--- src/rtl/mac_lane_engine_pkg.sv ---
// mac_lane_engine_pkg
// Shared definitions for the MAC lane engine: FSM state encoding, lane and
// tap geometry, and the default accumulator width.
//   LANES     : number of parallel X lanes
//   TAPS      : bytes per lane, one coefficient per byte (one CALC pass)
//   BYTE_W    : X byte and coefficient width
//   ACC_W_DEF : 8x8 product plus 3 growth bits for 8 terms
package mac_lane_engine_pkg;

  typedef enum logic [1:0] {
    IDLE = 2'd0,
    CALC = 2'd1,
    OUT  = 2'd2
  } state_t;

  localparam int LANES     = 4;
  localparam int TAPS      = 8;
  localparam int BYTE_W    = 8;
  localparam int ACC_W_DEF = 19;

endpackage

--- src/rtl/mac_lane_engine_mac_lane.sv ---
// mac_lane
// One lane of unsigned 8x8 multiply-accumulate. The accumulator always runs
// at full ACC_W; the result register captures the final sum of a column.
// Build option: SAT_OUT_EN clamps the captured result to 16'hFFFF for a
// 16-bit consumer. Without it the result is the accumulator value unmodified.
// Ports:
//   clk, rst   : clock, asynchronous active-low reset
//   clr        : zero the accumulator (start of a column)
//   en         : add x*coef into the accumulator
//   load       : capture acc + x*coef into res (last tap of a column)
//   x, coef    : unsigned operands
//   res        : registered column result
module mac_lane
  import mac_lane_engine_pkg::*;
#(
  parameter int ACC_W = ACC_W_DEF
) (
  input  logic              clk,
  input  logic              rst,
  input  logic              clr,
  input  logic              en,
  input  logic              load,
  input  logic [BYTE_W-1:0] x,
  input  logic [BYTE_W-1:0] coef,
  output logic [ACC_W-1:0]  res
);

  logic [2*BYTE_W-1:0] prod;
  logic [ACC_W-1:0]    acc;
  logic [ACC_W-1:0]    acc_sum;
  logic [ACC_W-1:0]    res_d;

  assign prod    = x * coef;
  assign acc_sum = acc + ACC_W'(prod);

`ifdef SAT_OUT_EN
  assign res_d = (acc_sum > ACC_W'(16'hFFFF)) ? ACC_W'(16'hFFFF) : acc_sum;
`else
  assign res_d = acc_sum;
`endif

  always_ff @(posedge clk or negedge rst) begin
    if (!rst) begin
      acc <= '0;
    end else if (clr) begin
      acc <= '0;
    end else if (en) begin
      acc <= acc_sum;
    end
  end

  // The result is taken from the sum of the final tap, so it is ready in the
  // same cycle the FSM enters OUT and holds through IDLE and the next CALC.
  always_ff @(posedge clk or negedge rst) begin
    if (!rst) begin
      res <= '0;
    end else if (load) begin
      res <= res_d;
    end
  end

endmodule

--- src/rtl/mac_lane_engine.sv ---
// mac_lane_engine
// Walks a full 4x8 X block held in the shift buffer, multiplying each lane
// head byte by a shared ROM coefficient and accumulating per lane. Each
// column is an 8-shift pass that fully rotates the X buffer back to its
// starting phase; four results per column leave over a valid/ready handshake.
// Build option: SAT_OUT_EN (see mac_lane) saturates results to 16 bits.
// Ports:
//   clk, rst             : clock, asynchronous active-low reset
//   start, xload_done    : block request, accepted only when the buffer is full
//   X_reg1..X_reg4       : lane head bytes from the X buffer
//   coef_in / coef_addr  : combinational coefficient ROM, address {col, k}
//   x_shift              : rotate request to the X buffer (CALC only)
//   res1..res4           : lane results, res_valid / res_ready handshake
//   busy                 : engine not idle
//   block_done           : one-cycle pulse after the last column is accepted
//
// state | meaning
// IDLE  | waiting for start with a loaded X block
// CALC  | one tap per cycle, 8 cycles per column, X buffer rotating
// OUT   | column results presented, waiting for res_ready
module mac_lane_engine
  import mac_lane_engine_pkg::*;
#(
  parameter int NUM_COLS = 4,
  parameter int ACC_W    = ACC_W_DEF
) (
  input  logic              clk,
  input  logic              rst,
  input  logic              start,
  input  logic              xload_done,
  input  logic [BYTE_W-1:0] X_reg1,
  input  logic [BYTE_W-1:0] X_reg2,
  input  logic [BYTE_W-1:0] X_reg3,
  input  logic [BYTE_W-1:0] X_reg4,
  input  logic [BYTE_W-1:0] coef_in,
  output logic              x_shift,
  output logic [4:0]        coef_addr,
  output logic [ACC_W-1:0]  res1,
  output logic [ACC_W-1:0]  res2,
  output logic [ACC_W-1:0]  res3,
  output logic [ACC_W-1:0]  res4,
  output logic              res_valid,
  input  logic              res_ready,
  output logic              busy,
  output logic              block_done
);

  localparam logic [1:0] LAST_COL = 2'(NUM_COLS - 1);
  localparam logic [2:0] LAST_K   = 3'(TAPS - 1);

  state_t            state;
  state_t            state_nxt;
  logic [1:0]        col;
  logic [2:0]        k;
  logic              acc_clr;
  logic              acc_en;
  logic              res_load;
  logic              accept;
  logic              last_col;
  logic [BYTE_W-1:0] x_lane   [LANES];
  logic [ACC_W-1:0]  res_lane [LANES];

  assign x_lane[0] = X_reg1;
  assign x_lane[1] = X_reg2;
  assign x_lane[2] = X_reg3;
  assign x_lane[3] = X_reg4;

  assign res1 = res_lane[0];
  assign res2 = res_lane[1];
  assign res3 = res_lane[2];
  assign res4 = res_lane[3];

  assign last_col  = (col == LAST_COL);
  assign coef_addr = {col, k};

  always_ff @(posedge clk or negedge rst) begin
    if (!rst) begin
      state <= IDLE;
    end else begin
      state <= state_nxt;
    end
  end

  always_comb begin
    state_nxt = state;
    x_shift   = 1'b0;
    res_valid = 1'b0;
    busy      = 1'b0;
    acc_clr   = 1'b0;
    acc_en    = 1'b0;
    res_load  = 1'b0;
    accept    = 1'b0;
    case (state)
      IDLE: begin
        if (start && xload_done) begin
          acc_clr   = 1'b1;
          state_nxt = CALC;
        end
      end
      CALC: begin
        busy    = 1'b1;
        x_shift = 1'b1;
        acc_en  = 1'b1;
        if (k == LAST_K) begin
          res_load  = 1'b1;
          state_nxt = OUT;
        end
      end
      OUT: begin
        busy      = 1'b1;
        res_valid = 1'b1;
        if (res_ready) begin
          accept = 1'b1;
          if (last_col) begin
            state_nxt = IDLE;
          end else begin
            acc_clr   = 1'b1;
            state_nxt = CALC;
          end
        end
      end
      default: state_nxt = IDLE;
    endcase
  end

  // col returns to 0 at block end so coef_addr idles at 0; k wraps to 0
  // naturally after the eighth tap.
  always_ff @(posedge clk or negedge rst) begin
    if (!rst) begin
      col        <= '0;
      k          <= '0;
      block_done <= 1'b0;
    end else begin
      block_done <= 1'b0;
      case (state)
        IDLE: begin
          if (start && xload_done) begin
            col <= '0;
            k   <= '0;
          end
        end
        CALC: k <= k + 3'd1;
        OUT: begin
          if (accept) begin
            if (last_col) begin
              col        <= '0;
              block_done <= 1'b1;
            end else begin
              col <= col + 2'd1;
            end
          end
        end
        default: ;
      endcase
    end
  end

  for (genvar i = 0; i < LANES; i++) begin : g_lane
    mac_lane #(
      .ACC_W(ACC_W)
    ) u_lane (
      .clk  (clk),
      .rst  (rst),
      .clr  (acc_clr),
      .en   (acc_en),
      .load (res_load),
      .x    (x_lane[i]),
      .coef (coef_in),
      .res  (res_lane[i])
    );
  end

endmodule
--- config.mk ---
export PLATFORM = ihp-sg13g2
export DESIGN_NAME = mac_lane_engine
export DESIGN_NICKNAME = d
export VERILOG_FILES = /design/src/rtl/mac_lane_engine_pkg.sv /design/src/rtl/mac_lane_engine_mac_lane.sv /design/src/rtl/mac_lane_engine.sv
export SDC_FILE = /design/constraint.sdc
export NUM_CORES = 1
export LEC_CHECK = 0
export BUFFER_PORTS_ARGS = -buffer_cell sg13g2_buf_4
export CAP_MARGIN = 20
export CORE_ASPECT_RATIO = 1.4
export CORE_MARGIN = 20
export CORE_UTILIZATION = 32
export DETAILED_ROUTE_END_ITERATION = 6
export SLEW_MARGIN = 30
export SYNTH_ARGS = -nofsm -noshare
export SYNTH_HDL_FRONTEND = slang
export SYNTH_HIERARCHICAL = 1
export SYNTH_SLANG_ARGS = --single-unit
export TNS_END_PERCENT = 50
--- constraint.sdc ---
create_clock -name clk -period 6.6 [get_ports clk]
set_input_delay 0.66 -clock clk [delete_from_list [all_inputs] [get_ports clk]]
set_output_delay 0.66 -clock clk [all_outputs]
set_load 0.005 [all_outputs]
==> results of run 1 <==
-- area by class of cell --
class	count	area, um2	area share
clock buffers	49	2223	0.05330
inverters	98	533.4	0.01279
multi-input cells	2676	27580	0.6613
flip-flops and latches	160	7838	0.1880
repair buffers	357	3527	0.08459
-- logic make-up (layout without fill, tap and decap cells) --
logic type,Yosys count,after routing
flip-flops,160,160
buffers and inverters,332,504
XOR/XNOR,536,536
AND/OR/NAND/NOR,1348,1348
multiplexers,70,70
AO/OA/AOI/OAI,722,722
-- how the worst max path moves through the flow --
stage	slack [ns]	endpoint	from
after detailed placement	2.32	g_lane[0].u_lane/res[18]	coef_in[1]
after CTS	2.73	g_lane[0].u_lane/res[17]	coef_in[1]
after global placement	2.46	g_lane[0].u_lane/res[16]	coef_in[5]
after global routing	2.35	g_lane[0].u_lane/res[17]	coef_in[4]
final	2.67	g_lane[0].u_lane/res[18]	coef_in[1]
after floorplan	3.45	g_lane[0].u_lane/acc[16]	coef_in[6]
-- power breakdown --
part	switching (mW)	internal, mW
sequential	0.283	2.04
combinational	3.08	2.27
clock	0.408	1.07
-- cell usage in the layout (no fill, tap or decap), types with 81 or more instances in the layout --
master,netlist,final
sg13g2_buf_1,120,228
sg13g2_buf_4,25,129
sg13g2_a21oi_1,276,276
sg13g2_inv_1,98,98
sg13g2_nand3_1,93,93
sg13g2_xor2_1,164,164
sg13g2_nor2_1,373,373
sg13g2_dfrbpq_1,160,160
sg13g2_a22oi_1,81,81
sg13g2_nand2_1,399,399
sg13g2_xnor2_1,372,372
sg13g2_o21ai_1,264,264
-- worst min-delay path: cells and delay by family (launching register included) --
kind / cells / cell delay [ns]
and+or+nand+nor: 1 / 0.04
AOI/OAI and AO/OA: 1 / 0.04
DFF: 1 / 0.17
-- state kept, by name, indices dropped and copies added, names as in the netlist --
name	count
block_done	1
col	2
g_lane.u_lane/acc	76
g_lane.u_lane/res	76
k	3
state	2
-- per-stage QoR --
stage	setup WS, ns	util	hold slack [ns]
3_5_place_dp	2.324	0.3339	0.2850
4_1_cts	2.734	0.3527	0.2931
5_1_grt	2.349	0.3527	0.3127
6_report	2.669	0.3527	0.2865
2_1_floorplan	3.452	-	0.2759
3_3_place_gp	2.464	0.3339	0.2863
-- routing by layer --
metal   global-route usage  vias up  routed length, um  share of wire
Metal3              0.1101      440              35270           0.43
Metal4           0.0004511        0               2710          0.033
Metal2              0.1822     9716              44760           0.54
Metal5                   0        -                  0              0
Metal1                   -    11140                  -              -
==> metrics.txt, run 1 <==
# TYPE chip_impl_metric gauge
chip_impl_metric{name="timing_worst_slew_pin_value",unit="ns"} 0.4597
chip_impl_metric{name="postSynthCellCount",unit=""} 3168
chip_impl_info{name="worst_min_path_class",value="flop to flop"} 1
chip_impl_info{name="rsz0062_at_grt",value="false"} 1
chip_impl_info{name="timing.setup.critical_path_class",value="input pin to flop"} 1
chip_impl_metric{name="pin_count",unit=""} 130
chip_impl_metric{name="initial_core_util",unit=""} 0.3249
chip_impl_info{name="start_kind",value="input pin"} 1
chip_impl_metric{name="placed_instances",unit=""} 3291
chip_impl_metric{name="via_count",unit=""} 21300
chip_impl_info{name="terminating_pin_of_the_worst_hold_path",value="g_lane[0].u_lane/res[13]"} 1
chip_impl_metric{name="drive_gt1_frac",unit=""} 0.06257
chip_impl_metric{name="mapped_nets",unit=""} 3213
chip_impl_info{name="critPathSlowestCell",value="sg13g2_nor3_1"} 1
chip_impl_metric{name="path_depth",unit=""} 20
chip_impl_metric{name="slew-limit-headroom",unit=""} 0.8166
chip_impl_info{name="hold_path_startpoint",value="g_lane[0].u_lane/res[13]"} 1
chip_impl_info{name="ys_dominant_reg_cell",value="sg13g2_dfrbpq_1"} 1
chip_impl_metric{name="synth.area.mux_share",unit=""} 0.03307
chip_impl_metric{name="worst_ep_required_time",unit="ns"} 6.79
chip_impl_metric{name="avgViaCountPerCell",unit=""} 6.376
chip_impl_metric{name="yosysSeqAreaShare",unit=""} 0.2041
chip_impl_info{name="violations",value="max-fanout violations"} 1
chip_impl_info{name="cp-end-kind",value="flop"} 1
chip_impl_metric{name="critical_path.n_buffers_inverters",unit=""} 4
chip_impl_metric{name="route.antenna.remaining_nets",unit=""} 0
chip_impl_metric{name="antenna_violations_before_repair",unit=""} 0
chip_impl_info{name="critical_path.top_delay_family",value="simple AND/OR/NAND/NOR gates"} 1
chip_impl_metric{name="antenna_cells_inserted",unit=""} 0
chip_impl_metric{name="gp_routability_congestion",unit=""} 0.5057
chip_impl_info{name="run_status",value="complete, but fails checks"} 1
chip_impl_metric{name="post_layout_nonfiller_instances",unit=""} 3340
chip_impl_info{name="yosysTopAreaCell",value="sg13g2_dfrbpq_1"} 1
chip_impl_metric{name="detailed_route_wire_length",unit="um"} 82740
chip_impl_metric{name="rrSetupSlack",unit="ns"} 3.66
chip_impl_metric{name="global_route_wire_length_before_repair",unit="um"} 130200
chip_impl_metric{name="layout.cell_area.non_filler",unit="um2"} 41700
chip_impl_metric{name="die-width",unit="um"} 332.8
chip_impl_metric{name="detailedRoute.firstPassIterationCount",unit=""} 5
chip_impl_info{name="worstReg2RegStart",value="g_lane[1].u_lane/acc[7]"} 1
chip_impl_metric{name="max_fanout_violation_count",unit=""} 1
chip_impl_metric{name="r2r.worst_path.cells",unit=""} 16
chip_impl_metric{name="period_share",unit=""} 0.5955
chip_impl_metric{name="post_cts_resize_count",unit=""} 0
chip_impl_metric{name="core",unit="um2"} 118200
chip_impl_metric{name="yosys_warnings",unit=""} 7
chip_impl_metric{name="final_setup_viols",unit=""} 0
chip_impl_metric{name="cts_hold_buf",unit=""} 0
chip_impl_info{name="critical_path.reg2reg.endpoint",value="g_lane[1].u_lane/res[18]"} 1
chip_impl_info{name="synth_comb_area_leader",value="simple AND/OR/NAND/NOR gates"} 1
chip_impl_metric{name="cts_inserted_buffers",unit=""} 49
chip_impl_metric{name="netlist-cell-type-count",unit=""} 33
chip_impl_metric{name="pwr_per_cell_area",unit="nW/um2"} 219.7
chip_impl_metric{name="synth_xor_area_frac",unit=""} 0.2026
chip_impl_metric{name="buffer_levels_on_the_longest_clock_path",unit=""} 3
chip_impl_metric{name="number_of_global_route_vias_before_repair",unit=""} 20350
chip_impl_metric{name="synth-seq-cells",unit=""} 160
chip_impl_metric{name="final_net_count",unit=""} 3387
chip_impl_metric{name="row_cnt",unit=""} 107
chip_impl_metric{name="static-leakage-power",unit="nW"} 4968
chip_impl_info{name="clk_root_buffer_cell",value="sg13g2_buf_16"} 1
chip_impl_metric{name="cts_htree_levels",unit=""} 5
chip_impl_metric{name="design.die.area",unit="um2"} 149700
chip_impl_metric{name="slowest_delay",unit="ns"} 0.29
chip_impl_metric{name="postSynthAreaPerCell",unit="um2"} 12.12
chip_impl_metric{name="fillCellCount",unit=""} 7892
chip_impl_info{name="crit_path_cell_trace",value="buf_4 -> buf_1 -> buf_1 -> buf_1 -> nand2_1 -> xnor2_1 -> xnor2_1 -> a21oi_1 -> nor3_1 -> a221oi_1 -> or4_1 -> o21ai_1 -> a221oi_1 -> or4_1 -> o21ai_1 -> a221oi_1 -> o21ai_1 -> nand4_1 -> mux2_1 -> nand3_1"} 1
chip_impl_metric{name="area_delta_synth_final",unit="%"} 8.559
chip_impl_metric{name="syn_area",unit="um2"} 38410
chip_impl_metric{name="hold_viol",unit=""} 0
chip_impl_metric{name="final_hpwl_from_detailed_placement",unit="um"} 67780
chip_impl_info{name="post_synth_main_area_contributors",value="sg13g2_dfrbpq_1 (20%), sg13g2_xnor2_1 (14%), sg13g2_nand2_1 (7.5%)"} 1
chip_impl_metric{name="worst_ir_drop_on_vdd",unit="mV"} 6.283
chip_impl_metric{name="portBuffers",unit=""} 129
chip_impl_metric{name="first_iter_violations",unit=""} 1043
chip_impl_metric{name="skew",unit="ns"} 0.03550
chip_impl_metric{name="tapCellCount",unit=""} 0
chip_impl_metric{name="synthSimpleGateAreaFrac",unit=""} 0.2958
chip_impl_metric{name="cp_data_arrival_time",unit="ns"} 4.12
chip_impl_metric{name="chipHeight",unit="um"} 449.9
chip_impl_metric{name="crit_path_max_fanout",unit=""} 8
chip_impl_metric{name="worst_skew_pair.late_latency",unit="ns"} 0.32
chip_impl_info{name="yosys.cell_count.top_type",value="sg13g2_nand2_1"} 1
chip_impl_metric{name="cap_viol_max_count",unit=""} 0
chip_impl_info{name="clock_tree_from_tritoncts",value="built"} 1
chip_impl_metric{name="setup_tns",unit="ns"} 0
chip_impl_metric{name="timing.hold.worst_path_depth",unit=""} 2
chip_impl_metric{name="place_area",unit="um2"} 39480
chip_impl_metric{name="cts.repair_timing.setup_buffer_count",unit=""} 0
chip_impl_metric{name="yosysTopAreaCellShare",unit=""} 0.2041
chip_impl_metric{name="fin_crit",unit="ns"} 3.931
chip_impl_metric{name="drv_slew",unit=""} 0
chip_impl_metric{name="total_power",unit="mW"} 9.160
chip_impl_info{name="synthTopCellsByCount",value="sg13g2_nand2_1 (399), sg13g2_nor2_1 (373), sg13g2_xnor2_1 (372)"} 1
chip_impl_metric{name="grt.total_usage",unit=""} 0.07136
chip_impl_metric{name="gr-total-overflow",unit=""} 0
chip_impl_metric{name="peak_clock_frequency_supported_by_timing",unit="MHz"} 254.4
chip_impl_metric{name="clk_pin_slew_worst_paths",unit="ns"} 0.02
chip_impl_metric{name="synth_compound_area_frac",unit=""} 0.1865
chip_impl_metric{name="post-route-drc-count",unit=""} 0
chip_impl_metric{name="grt_start_max_net_pins",unit=""} 17
chip_impl_metric{name="numClockSinks",unit=""} 160
chip_impl_metric{name="wl_per_cell",unit="um"} 24.77
No activity file was read; power rests on OpenSTA's default activity.
==> run 2: changes to the inputs <==
Clock period 6.6 ns to 3.91 ns, I/O delays scaled along.
==> metrics.txt, run 2 (same netlist as run 1, synthesis figures left out) <==
# TYPE chip_impl_metric gauge
chip_impl_metric{name="peak_clock_frequency_supported_by_timing",unit="MHz"} 300.2
chip_impl_info{name="layout_commonest_cell",value="sg13g2_nand2_1"} 1
chip_impl_info{name="start_kind",value="input pin"} 1
chip_impl_metric{name="gp_routability_congestion",unit=""} 0.5080
chip_impl_metric{name="global_route_wire_length_before_repair",unit="um"} 131100
chip_impl_metric{name="max_fanout_violation_count",unit=""} 1
chip_impl_metric{name="grt_start_max_net_pins",unit=""} 17
chip_impl_metric{name="portBuffers",unit=""} 129
chip_impl_metric{name="worst_ir_drop_on_vdd",unit="mV"} 8.738
chip_impl_info{name="run_status",value="complete, but fails checks"} 1
chip_impl_metric{name="wl_per_cell",unit="um"} 24.69
chip_impl_metric{name="cts_inserted_buffers",unit=""} 49
chip_impl_info{name="mostFrequentLayoutCells",value="sg13g2_nand2_1 (399), sg13g2_nor2_1 (373), sg13g2_xnor2_1 (372), sg13g2_a21oi_1 (276), sg13g2_o21ai_1 (264)"} 1
chip_impl_metric{name="slew-limit-headroom",unit=""} 0.8225
chip_impl_metric{name="cp_data_arrival_time",unit="ns"} 3.52
chip_impl_metric{name="r2r.worst_path.cells",unit=""} 16
chip_impl_metric{name="initial_core_util",unit=""} 0.3249
chip_impl_metric{name="die-width",unit="um"} 332.8
chip_impl_metric{name="timing_worst_slew_pin_value",unit="ns"} 0.4452
chip_impl_info{name="clk_root_buffer_cell",value="sg13g2_buf_16"} 1
chip_impl_metric{name="route.antenna.remaining_nets",unit=""} 0
chip_impl_info{name="terminating_pin_of_the_worst_hold_path",value="block_done"} 1
chip_impl_metric{name="fillCellCount",unit=""} 7822
chip_impl_metric{name="detailedRoute.firstPassIterationCount",unit=""} 5
chip_impl_metric{name="final_hpwl_from_detailed_placement",unit="um"} 68230
chip_impl_metric{name="timing.hold.worst_path_depth",unit=""} 3
chip_impl_metric{name="number_of_global_route_vias_before_repair",unit=""} 20180
chip_impl_info{name="violations",value="max-fanout violations"} 1
chip_impl_metric{name="core",unit="um2"} 118200
chip_impl_metric{name="buffer_levels_on_the_longest_clock_path",unit=""} 3
chip_impl_metric{name="cts.repair_timing.setup_buffer_count",unit=""} 0
chip_impl_metric{name="rrSetupSlack",unit="ns"} 0.86
chip_impl_metric{name="antenna_violations_before_repair",unit=""} 0
chip_impl_metric{name="final-seq-area",unit="um2"} 7838
chip_impl_metric{name="cts_htree_levels",unit=""} 5
chip_impl_metric{name="crit_path_max_fanout",unit=""} 8
chip_impl_metric{name="pin_count",unit=""} 130
chip_impl_metric{name="drv_slew",unit=""} 0
chip_impl_metric{name="multi_input_comb_area",unit="um2"} 27580
chip_impl_metric{name="pwr_per_cell_area",unit="nW/um2"} 369.1
chip_impl_info{name="hold_path_startpoint",value="res_ready"} 1
chip_impl_metric{name="final_net_count",unit=""} 3425
chip_impl_metric{name="final_setup_viols",unit=""} 0
chip_impl_metric{name="worst_skew_pair.late_latency",unit="ns"} 0.31
chip_impl_metric{name="first_iter_violations",unit=""} 1012
chip_impl_metric{name="post_cts_resize_count",unit=""} 0
chip_impl_metric{name="hold_viol",unit=""} 0
chip_impl_metric{name="gr-total-overflow",unit=""} 0
chip_impl_metric{name="avgViaCountPerCell",unit=""} 6.271
chip_impl_metric{name="row_cnt",unit=""} 107
chip_impl_metric{name="clk_pin_slew_worst_paths",unit="ns"} 0.02
chip_impl_metric{name="tapCellCount",unit=""} 0
chip_impl_metric{name="detailed_route_wire_length",unit="um"} 83410
chip_impl_metric{name="static-leakage-power",unit="nW"} 4964
chip_impl_info{name="worst_min_path_class",value="input pin to flop"} 1
chip_impl_metric{name="grt.total_usage",unit=""} 0.07217
chip_impl_metric{name="period_share",unit=""} 0.8520
chip_impl_metric{name="chipHeight",unit="um"} 449.9
chip_impl_info{name="timing.setup.critical_path_class",value="input pin to flop"} 1
chip_impl_info{name="worstReg2RegStart",value="g_lane[1].u_lane/acc[7]"} 1
chip_impl_info{name="clock_tree_from_tritoncts",value="built"} 1
chip_impl_metric{name="worst_ep_required_time",unit="ns"} 4.10
chip_impl_metric{name="cts_hold_buf",unit=""} 0
chip_impl_metric{name="drive_gt1_frac",unit=""} 0.06927
chip_impl_info{name="largest_registers",value="g_lane.u_lane/acc (76), g_lane.u_lane/res (76), k (3)"} 1
chip_impl_metric{name="cap_viol_max_count",unit=""} 0
chip_impl_info{name="cp-end-kind",value="flop"} 1
chip_impl_metric{name="skew",unit="ns"} 0.01231
chip_impl_metric{name="antenna_cells_inserted",unit=""} 0
chip_impl_metric{name="via_count",unit=""} 21180
chip_impl_metric{name="design.die.area",unit="um2"} 149700
chip_impl_metric{name="post-route-drc-count",unit=""} 0
chip_impl_metric{name="setup_tns",unit="ns"} 0
chip_impl_info{name="critical_path.reg2reg.endpoint",value="g_lane[1].u_lane/acc[16]"} 1
chip_impl_metric{name="area_delta_synth_final",unit="%"} 9.598
chip_impl_info{name="rsz0062_at_grt",value="false"} 1
chip_impl_metric{name="fin_crit",unit="ns"} 3.331
chip_impl_metric{name="postLayoutCoreUtil",unit=""} 0.3561
chip_impl_metric{name="numClockSinks",unit=""} 160
-- run 2: how the worst max path moves through the flow --
stage,from,end,slack [ns],depth (start not counted)
6_report,coef_in[6],g_lane[3].u_lane/res[16],0.58,19
4_1_cts,coef_in[6],g_lane[3].u_lane/res[16],0.65,19
3_5_place_dp,coef_in[6],g_lane[1].u_lane/res[18],0.32,19
5_1_grt,coef_in[6],g_lane[3].u_lane/res[16],0.28,20
3_3_place_gp,coef_in[6],g_lane[3].u_lane/res[16],0.38,19
2_1_floorplan,coef_in[6],g_lane[0].u_lane/acc[16],1.03,19
-- run 2: routing by layer --
layer	vias up	GRT usage	wire length, um
Metal1	11200	-	-
Metal4	4	0.0004229	2200
Metal5	-	0	7
Metal3	402	0.1121	35800
Metal2	9572	0.1834	45400
-- run 2: final cells by class --
type,instances,share of cell area
flip-flops and latches,160,0.1862
multi-input cells,2676,0.6551
inverters,98,0.01267
repair buffers,395,0.09327
clock buffers,49,0.05280
-- run 2: metrics by stage --
step                      std cells  power (mW)  cell area [um2]  hold WS [ns]  worst slack [ns]
after floorplan                3168       10.70            38410        0.2759             1.031
after global placement         3329       12.93            39880        0.2855            0.3773
after detailed placement       3329       13.04            39880        0.2901            0.3166
after CTS                      3378       15.64            42100        0.2072            0.6473
after global routing           3378       16.83            42100        0.2150            0.2841
final                          3378       15.54            42100        0.2869            0.5787
-- run 2: critical path, stage by stage --
cell and delay, ns:
sg13g2_buf_4 0.11, sg13g2_buf_8 0.10, sg13g2_buf_1 0.10, sg13g2_buf_1 0.18, sg13g2_a22oi_1 0.09, sg13g2_o21ai_1 0.23, sg13g2_xor2_1 0.18, sg13g2_xnor2_1 0.20
sg13g2_xnor2_1 0.22, sg13g2_xnor2_1 0.20, sg13g2_a21oi_1 0.11, sg13g2_o21ai_1 0.17, sg13g2_a21o_1 0.19, sg13g2_nand3_1 0.10, sg13g2_a221oi_1 0.34, sg13g2_o21ai_1 0.20
sg13g2_a21oi_2 0.13, sg13g2_mux2_1 0.18, sg13g2_nand2b_1 0.08
-- run 2: where the power goes --
group | switching (mW) | internal [mW] | total, mW
clock network | 0.701 | 1.81 | 2.52
logic | 5.23 | 3.85 | 9.09
registers | 0.486 | 3.45 | 3.93
total | 6.42 | 9.11 | 15.5
